<file path="config.mk">
export PLATFORM = asap7
export DESIGN_NAME = operand_fetch_flat
export DESIGN_NICKNAME = d
export VERILOG_FILES = /design/src/rtl/operand_fetch_pkg.sv /design/src/rtl/operand_fetch_if.sv /design/src/rtl/operand_fetch_regfile_2r1w.sv /design/src/rtl/operand_fetch.sv /design/src/flat_wrapper.sv
export SDC_FILE = /design/constraint.sdc
export NUM_CORES = 1
export LEC_CHECK = 0
export ABC_AREA = 1
export BUFFER_PORTS_ARGS = -buffer_cell BUFx4_ASAP7_75t_R
export CORE_ASPECT_RATIO = 1.4
export CORE_MARGIN = 1.2
export CORE_UTILIZATION = 32
export CORNER = BC
export CTS_CLUSTER_DIAMETER = 8
export CTS_CLUSTER_SIZE = 14
export DETAILED_ROUTE_END_ITERATION = 8
export GPL_TIMING_DRIVEN = 0
export PLACE_DENSITY_LB_ADDON = 0.1
export SLEW_MARGIN = 10
export SYNTH_ARGS = -nofsm -noshare
export SYNTH_HDL_FRONTEND = slang
export SYNTH_HIERARCHICAL = 1
export SYNTH_MINIMUM_KEEP_SIZE = 0
export SYNTH_SLANG_ARGS = --single-unit
export TNS_END_PERCENT = 1
</file>
<file path="constraint.sdc">
# times in ps, capacitances in fF
create_clock -name clk -period 210 [get_ports clk]
set_input_delay 31.5 -clock clk [delete_from_list [all_inputs] [get_ports clk]]
set_output_delay 31.5 -clock clk [all_outputs]
set_load 2 [all_outputs]
</file>
<file path="src/rtl/operand_fetch_pkg.sv">
// Shared definitions for the operand fetch stage: instruction field layout,
// ALU opcode values and the small decode helpers used at issue.
package operand_fetch_pkg;

  localparam int INSTR_W  = 16;

  localparam int OPC_HI   = 15;
  localparam int OPC_LO   = 12;
  localparam int FLAG_BIT = 11;
  localparam int RD_HI    = 10;
  localparam int RD_LO    = 8;
  localparam int RS1_HI   = 7;
  localparam int RS1_LO   = 5;
  localparam int RS2_HI   = 4;
  localparam int RS2_LO   = 2;

  localparam logic [3:0] OP_ADD = 4'b0000;
  localparam logic [3:0] OP_SUB = 4'b0001;
  localparam logic [3:0] OP_OR  = 4'b0010;
  localparam logic [3:0] OP_XOR = 4'b0011;
  localparam logic [3:0] OP_AND = 4'b0100;
  localparam logic [3:0] OP_NOT = 4'b0101;
  localparam logic [3:0] OP_EQ  = 4'b1001;
  localparam logic [3:0] OP_NE  = 4'b1010;
  localparam logic [3:0] OP_LT  = 4'b1011;
  localparam logic [3:0] OP_GE  = 4'b1100;

  // Decoded view of one instruction word.
  typedef struct packed {
    logic [3:0] opcode;
    logic       flag;
    logic [2:0] rd;
    logic [2:0] rs1;
    logic [2:0] rs2;
  } instr_fields_t;

  function automatic instr_fields_t decode(input logic [INSTR_W-1:0] instr);
    instr_fields_t f;
    f.opcode = instr[OPC_HI:OPC_LO];
    f.flag   = instr[FLAG_BIT];
    f.rd     = instr[RD_HI:RD_LO];
    f.rs1    = instr[RS1_HI:RS1_LO];
    f.rs2    = instr[RS2_HI:RS2_LO];
    return f;
  endfunction

  function automatic logic is_legal(input logic [3:0] op);
    case (op)
      OP_ADD, OP_SUB, OP_OR, OP_XOR, OP_AND, OP_NOT,
      OP_EQ, OP_NE, OP_LT, OP_GE: return 1'b1;
      default:                    return 1'b0;
    endcase
  endfunction

  // NOT is the only single-operand op; its rs2 field is don't-care.
  function automatic logic uses_rs2(input logic [3:0] op);
    return (op != OP_NOT);
  endfunction

endpackage

</file>
<file path="src/rtl/operand_fetch_if.sv">
// Bus bundle between the instruction source, the operand fetch stage,
// the ALU and the writeback path. The stage itself uses the slave view.
interface operand_fetch_if
  import operand_fetch_pkg::*;
#(
  parameter int DATA_W = 16,
  parameter int REG_AW = 3
);
  logic               in_valid;
  logic               in_ready;
  logic [INSTR_W-1:0] in_instr;

  logic               ex_valid;
  logic               ex_ready;
  logic [3:0]         ex_opcode;
  logic               ex_flag;
  logic [DATA_W-1:0]  ex_rega;
  logic [DATA_W-1:0]  ex_regb;
  logic [REG_AW-1:0]  ex_rd;

  logic               wb_en;
  logic [REG_AW-1:0]  wb_addr;
  logic [DATA_W-1:0]  wb_data;

  logic               err_illegal;

  modport slave (
    input  in_valid, in_instr, ex_ready, wb_en, wb_addr, wb_data,
    output in_ready, ex_valid, ex_opcode, ex_flag, ex_rega, ex_regb, ex_rd,
           err_illegal
  );

  modport master (
    output in_valid, in_instr, ex_ready, wb_en, wb_addr, wb_data,
    input  in_ready, ex_valid, ex_opcode, ex_flag, ex_rega, ex_regb, ex_rd,
           err_illegal
  );
endinterface

</file>
<file path="src/rtl/operand_fetch_regfile_2r1w.sv">
// Register file with two combinational read ports and one write port.
// r0 is hard-wired to zero; a read of the register being written this
// cycle returns the incoming write data.
module regfile_2r1w #(
  parameter int DATA_W = 16,
  parameter int REG_AW = 3
) (
  input  logic              clk,
  input  logic              rst_n,
  input  logic              we,
  input  logic [REG_AW-1:0] waddr,
  input  logic [DATA_W-1:0] wdata,
  input  logic [REG_AW-1:0] raddr_a,
  output logic [DATA_W-1:0] rdata_a,
  input  logic [REG_AW-1:0] raddr_b,
  output logic [DATA_W-1:0] rdata_b
);
  localparam int NREG = 1 << REG_AW;

  logic [DATA_W-1:0] mem [NREG];

  // Storage update; writes aimed at r0 are dropped.
  always_ff @(posedge clk or negedge rst_n) begin
    if (!rst_n) begin
      for (int i = 0; i < NREG; i++) mem[i] <= '0;
    end else if (we && (waddr != '0)) begin
      mem[waddr] <= wdata;
    end
  end

  // Read port A with write-through.
  always_comb begin
    rdata_a = mem[raddr_a];
    if (raddr_a == '0)                      rdata_a = '0;
    else if (we && (waddr == raddr_a))      rdata_a = wdata;
  end

  // Read port B with write-through.
  always_comb begin
    rdata_b = mem[raddr_b];
    if (raddr_b == '0)                      rdata_b = '0;
    else if (we && (waddr == raddr_b))      rdata_b = wdata;
  end

endmodule

</file>
<file path="src/rtl/operand_fetch.sv">
// Issue stage in front of the 16-bit ALU: decodes instructions, reads
// operands, blocks on in-flight destinations and holds one registered
// output slot towards the ALU.
module operand_fetch
  import operand_fetch_pkg::*;
#(
  parameter int DATA_W = 16,
  parameter int REG_AW = 3
) (
  input  logic clk,
  input  logic rst_n,
  operand_fetch_if.slave bus
);
  localparam int NREG = 1 << REG_AW;

  instr_fields_t     f;
  logic [REG_AW-1:0] rd, rs1, rs2;
  logic              legal, use_rs2;
  logic [DATA_W-1:0] rdata_a, rdata_b, opb;

  logic [NREG-1:0]   pending_q, pending_d;
  logic              wb_clr;
  logic              rs1_busy, rs2_busy, rd_busy, stall;
  logic              slot_free, in_ready, issue, illegal_take;

  logic              ex_valid_q;
  logic [3:0]        ex_opcode_q;
  logic              ex_flag_q;
  logic [DATA_W-1:0] ex_rega_q, ex_regb_q;
  logic [REG_AW-1:0] ex_rd_q;
  logic              err_q;

  assign f       = decode(bus.in_instr);
  assign rd      = f.rd;
  assign rs1     = f.rs1;
  assign rs2     = f.rs2;
  assign legal   = is_legal(f.opcode);
  assign use_rs2 = uses_rs2(f.opcode);

  regfile_2r1w #(
    .DATA_W (DATA_W),
    .REG_AW (REG_AW)
  ) u_rf (
    .clk     (clk),
    .rst_n   (rst_n),
    .we      (bus.wb_en),
    .waddr   (bus.wb_addr),
    .wdata   (bus.wb_data),
    .raddr_a (rs1),
    .rdata_a (rdata_a),
    .raddr_b (rs2),
    .rdata_b (rdata_b)
  );

  assign opb = use_rs2 ? rdata_b : '0;

  // A writeback landing this cycle releases its register for hazard purposes.
  assign wb_clr   = bus.wb_en && (bus.wb_addr != '0);
  assign rs1_busy = pending_q[rs1] && !(wb_clr && (bus.wb_addr == rs1));
  assign rs2_busy = pending_q[rs2] && !(wb_clr && (bus.wb_addr == rs2));
  assign rd_busy  = pending_q[rd]  && !(wb_clr && (bus.wb_addr == rd));
  assign stall    = rs1_busy || (use_rs2 && rs2_busy) || ((rd != '0) && rd_busy);

  assign slot_free    = !ex_valid_q || bus.ex_ready;
  assign in_ready     = slot_free && !(bus.in_valid && legal && stall);
  assign issue        = bus.in_valid && in_ready && legal;
  assign illegal_take = bus.in_valid && slot_free && !legal;

  // Scoreboard update: clear on writeback first so a same-cycle issue to that register wins.
  always_comb begin
    pending_d = pending_q;
    if (wb_clr)             pending_d[bus.wb_addr] = 1'b0;
    if (issue && rd != '0)  pending_d[rd]          = 1'b1;
  end

  // Scoreboard register.
  always_ff @(posedge clk or negedge rst_n) begin
    if (!rst_n) pending_q <= '0;
    else        pending_q <= pending_d;
  end

  // Output slot: load on issue, empty on drain, otherwise hold.
  always_ff @(posedge clk or negedge rst_n) begin
    if (!rst_n) begin
      ex_valid_q  <= 1'b0;
      ex_opcode_q <= '0;
      ex_flag_q   <= 1'b0;
      ex_rega_q   <= '0;
      ex_regb_q   <= '0;
      ex_rd_q     <= '0;
    end else if (issue) begin
      ex_valid_q  <= 1'b1;
      ex_opcode_q <= f.opcode;
      ex_flag_q   <= f.flag;
      ex_rega_q   <= rdata_a;
      ex_regb_q   <= opb;
      ex_rd_q     <= rd;
    end else if (bus.ex_ready) begin
      ex_valid_q  <= 1'b0;
    end
  end

  // Illegal-opcode pulse, one cycle after the instruction is swallowed.
  always_ff @(posedge clk or negedge rst_n) begin
    if (!rst_n) err_q <= 1'b0;
    else        err_q <= illegal_take;
  end

  assign bus.in_ready    = in_ready;
  assign bus.ex_valid    = ex_valid_q;
  assign bus.ex_opcode   = ex_opcode_q;
  assign bus.ex_flag     = ex_flag_q;
  assign bus.ex_rega     = ex_rega_q;
  assign bus.ex_regb     = ex_regb_q;
  assign bus.ex_rd       = ex_rd_q;
  assign bus.err_illegal = err_q;

endmodule

</file>
<file path="src/flat_wrapper.sv">
// flat-port wrapper written by rule: the top's interface ports become plain ports
module operand_fetch_flat import operand_fetch_pkg::*;
#(
  parameter int DATA_W = 16,
  parameter int REG_AW = 3
)
  (clk, rst_n, bus_in_valid, bus_in_instr, bus_ex_ready, bus_wb_en, bus_wb_addr, bus_wb_data, bus_in_ready, bus_ex_valid, bus_ex_opcode, bus_ex_flag, bus_ex_rega, bus_ex_regb, bus_ex_rd, bus_err_illegal);
  operand_fetch_if #(.DATA_W(DATA_W), .REG_AW(REG_AW)) bus_i ();
  input  logic clk;
  input  logic rst_n;
  input wire logic [$bits(bus_i.in_valid)-1:0] bus_in_valid;
  input wire logic [$bits(bus_i.in_instr)-1:0] bus_in_instr;
  input wire logic [$bits(bus_i.ex_ready)-1:0] bus_ex_ready;
  input wire logic [$bits(bus_i.wb_en)-1:0] bus_wb_en;
  input wire logic [$bits(bus_i.wb_addr)-1:0] bus_wb_addr;
  input wire logic [$bits(bus_i.wb_data)-1:0] bus_wb_data;
  output wire logic [$bits(bus_i.in_ready)-1:0] bus_in_ready;
  output wire logic [$bits(bus_i.ex_valid)-1:0] bus_ex_valid;
  output wire logic [$bits(bus_i.ex_opcode)-1:0] bus_ex_opcode;
  output wire logic [$bits(bus_i.ex_flag)-1:0] bus_ex_flag;
  output wire logic [$bits(bus_i.ex_rega)-1:0] bus_ex_rega;
  output wire logic [$bits(bus_i.ex_regb)-1:0] bus_ex_regb;
  output wire logic [$bits(bus_i.ex_rd)-1:0] bus_ex_rd;
  output wire logic [$bits(bus_i.err_illegal)-1:0] bus_err_illegal;
  assign bus_i.in_valid = bus_in_valid;
  assign bus_i.in_instr = bus_in_instr;
  assign bus_i.ex_ready = bus_ex_ready;
  assign bus_i.wb_en = bus_wb_en;
  assign bus_i.wb_addr = bus_wb_addr;
  assign bus_i.wb_data = bus_wb_data;
  assign bus_in_ready = bus_i.in_ready;
  assign bus_ex_valid = bus_i.ex_valid;
  assign bus_ex_opcode = bus_i.ex_opcode;
  assign bus_ex_flag = bus_i.ex_flag;
  assign bus_ex_rega = bus_i.ex_rega;
  assign bus_ex_regb = bus_i.ex_regb;
  assign bus_ex_rd = bus_i.ex_rd;
  assign bus_err_illegal = bus_i.err_illegal;
  operand_fetch #(.DATA_W(DATA_W), .REG_AW(REG_AW)) u_core (.clk(clk), .rst_n(rst_n), .bus(bus_i));
endmodule
</file>
Yosys cells after proc, flatten, opt, wreduce, memory -nomap -nowiden
Memory sizes are Yosys's and may differ from the RTL's.
Index checks and enable logic that the tools add are counted.
{ "word_totals": {"regBits": 178, "latchBits": 0, "mem_bits_rw": 0, "mem_bits_ro": 16, "in_bits": 40, "out_inout_bits": 43, "elab_cells": 101, "mem_count": 1} }
{ "mem_list": {"columns": ["memory", "depth", "width", "rd", "rd_clocked_by_memory_dff", "wr", "line_no", "rtl"], "rows": [
  ["(no name shown)", 16, 1, 1, 0, 0, "operand_fetch_pkg.sv:48", "case (op)"]
]} }
{ "classes": {"add_sub_neg": 0, "multipliers": 0, "div_mod_pow": 0, "order_cmp": 10, "n_eq_ne": 4, "shift": 0, "n_mux": 28, "n_bitwise": 6, "reduce_logical": 36} }
{ "ops": {"columns": ["op", "n"], "rows": [
  ["$mux 16", 10],
  ["$bwmux 128", 1],
  ["$bmux 16 s3", 2],
  ["$demux 16 s3", 1],
  ["$logic_and 1x1->1", 22],
  ["$lt 3x4->1 const B", 4],
  ["$mux 8", 2],
  ["$ge 4x4->1 const B", 3],
  ["$not 3->4", 3],
  ["$bmux 1 s3", 3],
  ["$eq 3x3->1", 3],
  ["$and 8x8->8", 1],
  ["$not 8->8", 1],
  ["$or 8x8->8", 1],
  ["$mux 1", 7],
  ["$demux 1 s3", 2],
  ["$ge 3x1->1 const B", 2],
  ["$logic_not 1->1", 6],
  ["$logic_not 3->1", 2],
  ["$reduce_bool 3->1", 2],
  ["$lt 4x1->1 const B", 1],
  ["$ne 4x3->1 const B", 1],
  ["$logic_or 1x1->1", 3],
  ["$reduce_bool 2->1", 1]
]} }

Logic depth before layout (Yosys ltp)
{ "logic_depth": {"depth_word": 15, "mapped_depth": 14, "ltp_nobuf": 11} }

Cells and area by module
The synthesis kept the hierarchy.
{ "modules_own_cells": {"columns": ["mod", "n_inst", "cells_per_inst", "area_per_inst_um2", "seq_area_each_um2"], "rows": [
  ["regfile_2r1w", 1, 961, 123.274, 42.457],
  ["operand_fetch", 1, 389, 50.316, 18.575]
]} }

Worst setup path before layout
OpenSTA, ideal clock, no wires.
{ "synth_path": {"kind": "register to register", "startpoint": "register u_core.pending_q[4]", "endpoint": "register u_core.ex_opcode_q[2], in the netlist u_core/bus.ex_opcode[2]", "setup_ps": 14.9, "arrival_ps": 201.1, "required_time_ps": 195.1, "setup_slack_ps": -5.9, "stages_incl_launch_ff": 14, "n_path_buf": 2, "period_less_slack_ps": 215.9, "path_cell_list": "DFFASRHQNx1 -> INVx1 -> OAI21x1 -> NOR2x1 -> OAI21x1 -> NAND2x1 -> NAND2x1 -> INVx1 -> NOR2x2 -> NAND3x2 -> BUFx12f -> BUFx12f -> NAND2x2 -> NAND2x2"} }
{ "synth_between": {"elab_chain_cells": 11, "elab_cells_between_ends": 18, "cone_classes": "6 x mux; 12 x reduce/logical"} }
{ "synth_rtl": {"columns": ["item", "line_no", "rtl"], "rows": [
  ["from (decl)", "operand_fetch.sv:21", "logic [NREG-1:0] pending_q, pending_d;"],
  ["from (signal assigned)", "operand_fetch.sv:79", "else pending_q <= pending_d;"],
  ["$bmux 1 s3", "operand_fetch.sv:60", "assign rs2_busy = pending_q[rs2] && !(wb_clr && (bus.wb_addr == rs2));"],
  ["$mux 1 (not written as such)", "operand_fetch.sv:60", null],
  ["$logic_and 1x1->1", "operand_fetch.sv:60", null],
  ["$logic_and 1x1->1", "operand_fetch.sv:62", "assign stall = rs1_busy || (use_rs2 && rs2_busy) || ((rd != '0) && rd_busy);"],
  ["$logic_or 1x1->1", "operand_fetch.sv:62", null],
  ["$logic_or 1x1->1 (*)", "operand_fetch.sv:62", null],
  ["$logic_and 1x1->1 (*)", "operand_fetch.sv:65", "assign in_ready = slot_free && !(bus.in_valid && legal && stall);"],
  ["$logic_not 1->1 (*)", "operand_fetch.sv:65", null],
  ["$logic_and 1x1->1 (*)", "operand_fetch.sv:65", null],
  ["$logic_and 1x1->1 (*) (2 in series)", "operand_fetch.sv:66", "assign issue = bus.in_valid && in_ready && legal;"],
  ["to (signal assigned)", "operand_fetch.sv:93", "ex_opcode_q <= f.opcode;"],
  ["to (decl)", "operand_fetch.sv:27", "logic [3:0] ex_opcode_q;"]
]} }
Mark *: on every way between the ends. The rest lies on a longest branch, timed or not. The select of a mux whose other input is x is not followed.
A chain may end at the register's enable or synchronous reset.

Worst setup path after layout
{ "layout_path": {"startpoint": "register u_core.pending_q[5]", "endpoint": "output port bus_in_ready"} }
{ "layout_between": {"elab_chain_cells": 9, "elab_cells_between_ends": 16, "cone_classes": "6 x mux; 10 x reduce/logical"} }
{ "layout_rtl": {"columns": ["item", "line_no", "rtl"], "rows": [
  ["$bmux 1 s3", "operand_fetch.sv:60", null],
  ["$mux 1 (not written as such)", "operand_fetch.sv:60", null],
  ["$logic_and 1x1->1", "operand_fetch.sv:60", null],
  ["$logic_and 1x1->1", "operand_fetch.sv:62", null],
  ["$logic_or 1x1->1", "operand_fetch.sv:62", null],
  ["$logic_or 1x1->1 (*)", "operand_fetch.sv:62", null],
  ["$logic_and 1x1->1 (*)", "operand_fetch.sv:65", null],
  ["$logic_not 1->1 (*)", "operand_fetch.sv:65", null],
  ["$logic_and 1x1->1 (*)", "operand_fetch.sv:65", null],
  ["to (decl)", "flat_wrapper.sv:17", "output wire logic [$bits(bus_i.in_ready)-1:0] bus_in_ready;"]
]} }
Marks and branches as above.

==> flow_metrics.py <==
metrics = {
    "drt": {
        "m2Wirelength_um": 1950,
        "drc": 0,
        "vias": 12534,
        "postRouteAntennaNets": 0,
        "drt_pass1_iterations": 4,
        "drt-initial-drc-count": 143,
        "via_per_inst": 6.78,
        "route.m4.wl_um": 273,
        "m3_length_um": 2940,
        "avgRoutedWirePerCell_um": 2.85,
        "drt_wl_total_um": 5270,
    },
    "global_route": {
        "grt_pass1_vias": 11246,
        "overflow": 0,
        "grt_max_degree": 58,
        "grt_use_total_pct": 9.63,
        "grt_pass1_wl_um": 7500,
    },
    "pwr": {
        "pwr-share-comb_pct": 39.3,
        "ir_drop_v": 0.00997,
        "power_density_nw_per_um2": 25100,
        "leakage_uw": 0.109,
        "power_frac_seq_pct": 33.3,
        "p_clk_share_pct": 27.5,
        "switchingPower_uw": 1920,
        "intPower_uw": 3210,
        "swShare_pct": 37.5,
    },
    "clock_tree": {
        "htreeDepth": 4,
        "cts_tree": "built",
        "clockBufferDepth": 2,
        "cts_buffers": 17,
        "cts.sinks": 161,
        "root_buffer": "BUFx8",
        "clk_latency_ps": 63,
        "clk_pin_slew_ps": 13,
    },
    "worst_hold_path": {
        "holdCritPathClass": "in -> reg",
        "hp-start": "bus_in_instr[14]",
    },
    "finish": {
        "diodes": 0,
        "layout_commonest_cell": "NAND2x1",
        "drive_gt1_share_pct": 26.8,
        "fin_nets": 1674,
        "mostFrequentLayoutCells": "NAND2x1, NOR2x1, DFFASRHQNx1, TIEHIx1",
        "fin_util_pct": 38.3,
        "syn2layout_area_growth_pct": 17.8,
    },
    "die": {
        "die-area_um2": 662,
        "io_pins": 83,
        "die_h_um": 30.0,
        "core_area_um2": 535,
        "initial_core_util_pct": 32.5,
        "die_w_um": 22.1,
        "rows": 101,
    },
    "timing": {
        "worst_pin_slew_ps": 146,
        "finClkSkew_ps": 6.15,
        "rsz0062_at_grt": "true",
        "slew_headroom_pct": 54.2,
        "hold_viol": 0,
        "fin_tns_setup_ps": -1266,
        "setup_violations": 48,
        "finalCriticalPeriod_ps": 262,
        "layout_setup_ws_ps": -52.3,
        "period_share_pct": 125,
        "finalMaxSlewViolations": 0,
        "max_freq_mhz": 3810,
    },
    "job": {
        "cap_violations": 0,
    },
    "critical_path": {
        "critPathArrivalTime_ps": 231,
        "cp_max_fo": 4,
        "startpoint": "u_core/pending_q[5]$_DFF_PN0_",
        "crit_chain": "BUFx3 > NAND2x1 > NAND2x1 > AOI21x1 > OAI21x1 > NAND2x2 > NOR2x2 > OA21x2 > BUFx6f",
        "crit_required_ps": 179,
        "worstSetupEndpointType": "output pin",
        "cp-start-kind": "flop",
        "path_delay_family": "flip-flops",
        "crit_buf_inv": 2,
        "path_class": "reg -> out",
        "cpMostUsedCell": "NAND2x1",
        "slowest_delay_ps": 52,
        "critPathSlowestCell": "DFFASRHQNx1",
        "r2r_start": "u_core/pending_q[5]$_DFF_PN0_",
    },
    "placed_design": {
        "place_congestion": 0.585,
        "io_buffers": 61,
        "dp_hpwl_um": 3890,
    },
    "logic_synthesis": {
        "syn_inst": 1350,
        "ys_seq_area_share_pct": 35.2,
        "synth.avg_cell_area_um2": 0.129,
        "ys_warn_count": 34,
        "ys_top_cells_by_area": "DFFASRHQNx1, NAND2x1, NOR2x1, OAI21x1, AOI21x1",
        "yosys.area.top_type": "DFFASRHQNx1",
        "netlist-cell-type-count": 32,
        "yosysTopAreaCellShare_pct": 35.2,
        "syn_area_um2": 174,
        "ys_ff_latch": 161,
    },
    "outcome": {
        "status": "finished with violations",
        "violations": "negative setup slack",
    },
}
layout make-up:
cell class	count	area [um2]
fill	2778	330
multi-input combinational	944	96.9
sequential	161	61.0
timing repair buffer	106	10.1
buffer	99	9.11
tie	161	7.04
inverter	144	6.62
tap	202	5.89
clock buffer	18	5.54
clock inverter	14	2.23
metrics by stage:
step	hold WS [ps]	instances	area [um2]	power [uW]	setup WS (ps)
floorplan	14.6	1509	181	3210	-2.75
global placement	49.3	1772	193	3710	-53.9
detailed placement	49.5	1774	193	3720	-54.7
CTS	0.588	1849	204	5180	-57.0
global route	1.51	1849	204	5310	-61.0
finish	3.86	1849	204	5130	-52.3
worst register-to-register path, stage by stage, from the launching register on:
cell and delay [ps]:
DFFASRHQNx1 52, BUFx3 21, NAND2x1 8, NAND2x1 8
AOI21x1 10, OAI21x1 14, NAND2x2 12, NOR2x2 11
BUFx3 17, NAND3x2 14, BUFx12f 20, BUFx12f 19
NAND2x2 18, NAND2x2 9
state kept, by name, summed over array words and instances (netlist names):
| name | flops |
|---|---|
| u_core/u_rf/mem | 112 |
| u_core/bus.ex_rega | 16 |
| u_core/bus.ex_regb | 16 |
| u_core/pending_q | 7 |
| u_core/bus.ex_opcode | 4 |
| u_core/bus.ex_rd | 3 |
| u_core/bus.err_illegal | 1 |
| u_core/bus.ex_flag | 1 |
| u_core/bus.ex_valid | 1 |
power by group through the flow:
| stage | sequential [uW] | clock [uW] | combinational, uW |
|---|---|---|---|
| after floorplan | 1700 | 0 | 1510 |
| after global placement | 1740 | 0 | 1970 |
| after detailed placement | 1740 | 0 | 1980 |
| after CTS | 1710 | 1430 | 2030 |
| after global routing | 1730 | 1470 | 2110 |
| final | 1710 | 1410 | 2020 |
cells by family after synthesis:
logic type / share of synthesized area [%]
XOR/XNOR: 1.24
other: 0.0504
flip-flops: 35.2
AO/OA/AOI/OAI: 24.9
AND/OR/NAND/NOR: 29.7
buffers and inverters: 8.99
cell usage after synthesis:
cell / count
XNOR2x2: 2
NAND3x2: 1
NAND3x1: 8
INVx2: 6
OA21x2: 109
AND2x2: 8
BUFx3: 13
INVx1: 133
AND3x1: 9
INVx3: 4
XOR2x1: 5
BUFx4f: 2
INVx6: 1
BUFx12f: 5
AOI21x1: 114
BUFx4: 1
BUFx5: 1
OAI21x1: 130
BUFx2: 70
AO21x1: 41
NOR2x2: 3
OR3x1: 1
BUFx6f: 7
DFFASRHQNx1: 161
NAND2x1: 254
NOR3x1: 2
NOR2x1: 188
OR2x2: 3
NAND2x2: 59
OR4x1: 1
TIEHIx1: 2
XOR2x2: 6
path summary, 6_finish.rpt:
| kind | to | slack (ps) | depth (start not counted) |
|---|---|---|---|
| min in group asynchronous | u_core/bus.ex_regb[4]$_DFFE_PN0P_ | 11 | 3 |
| worst max register to register | u_core/bus.ex_regb[5]$_DFFE_PN0P_ | -41 | 13 |
| worst min-delay path | u_core/bus.ex_opcode[2]$_DFFE_PN0P_ | 4 | 4 |
| worst max-delay path | bus_in_ready | -52 | 9 |
| max in group asynchronous | u_core/u_rf/mem[87]$_DFFE_PN0P_ | 96 | 4 |
| worst min register to register | u_core/bus.ex_rega[14]$_DFFE_PN0P_ | 50 | 3 |
routing by layer:
metal / GRT usage [%] / vias to the layer above / share of wire, %
M5: 1.83 / 0 / 2.1
M6: 0 / 0 / 0
M1: - / 4630 / -
M7: 0 / - / 0
M4: 1.73 / 61 / 5.2
M2: 20.3 / 7333 / 37
M3: 22.4 / 510 / 56
repair_timing:
item	CTS	global route
resized for setup	6	1
setup buffers	7	0
hold buffers	36	0
setup endpoints to repair	48	48
pin swaps	10	1
hold endpoints to repair	142	0
Note: power is estimated with default switching activity, not from simulation.
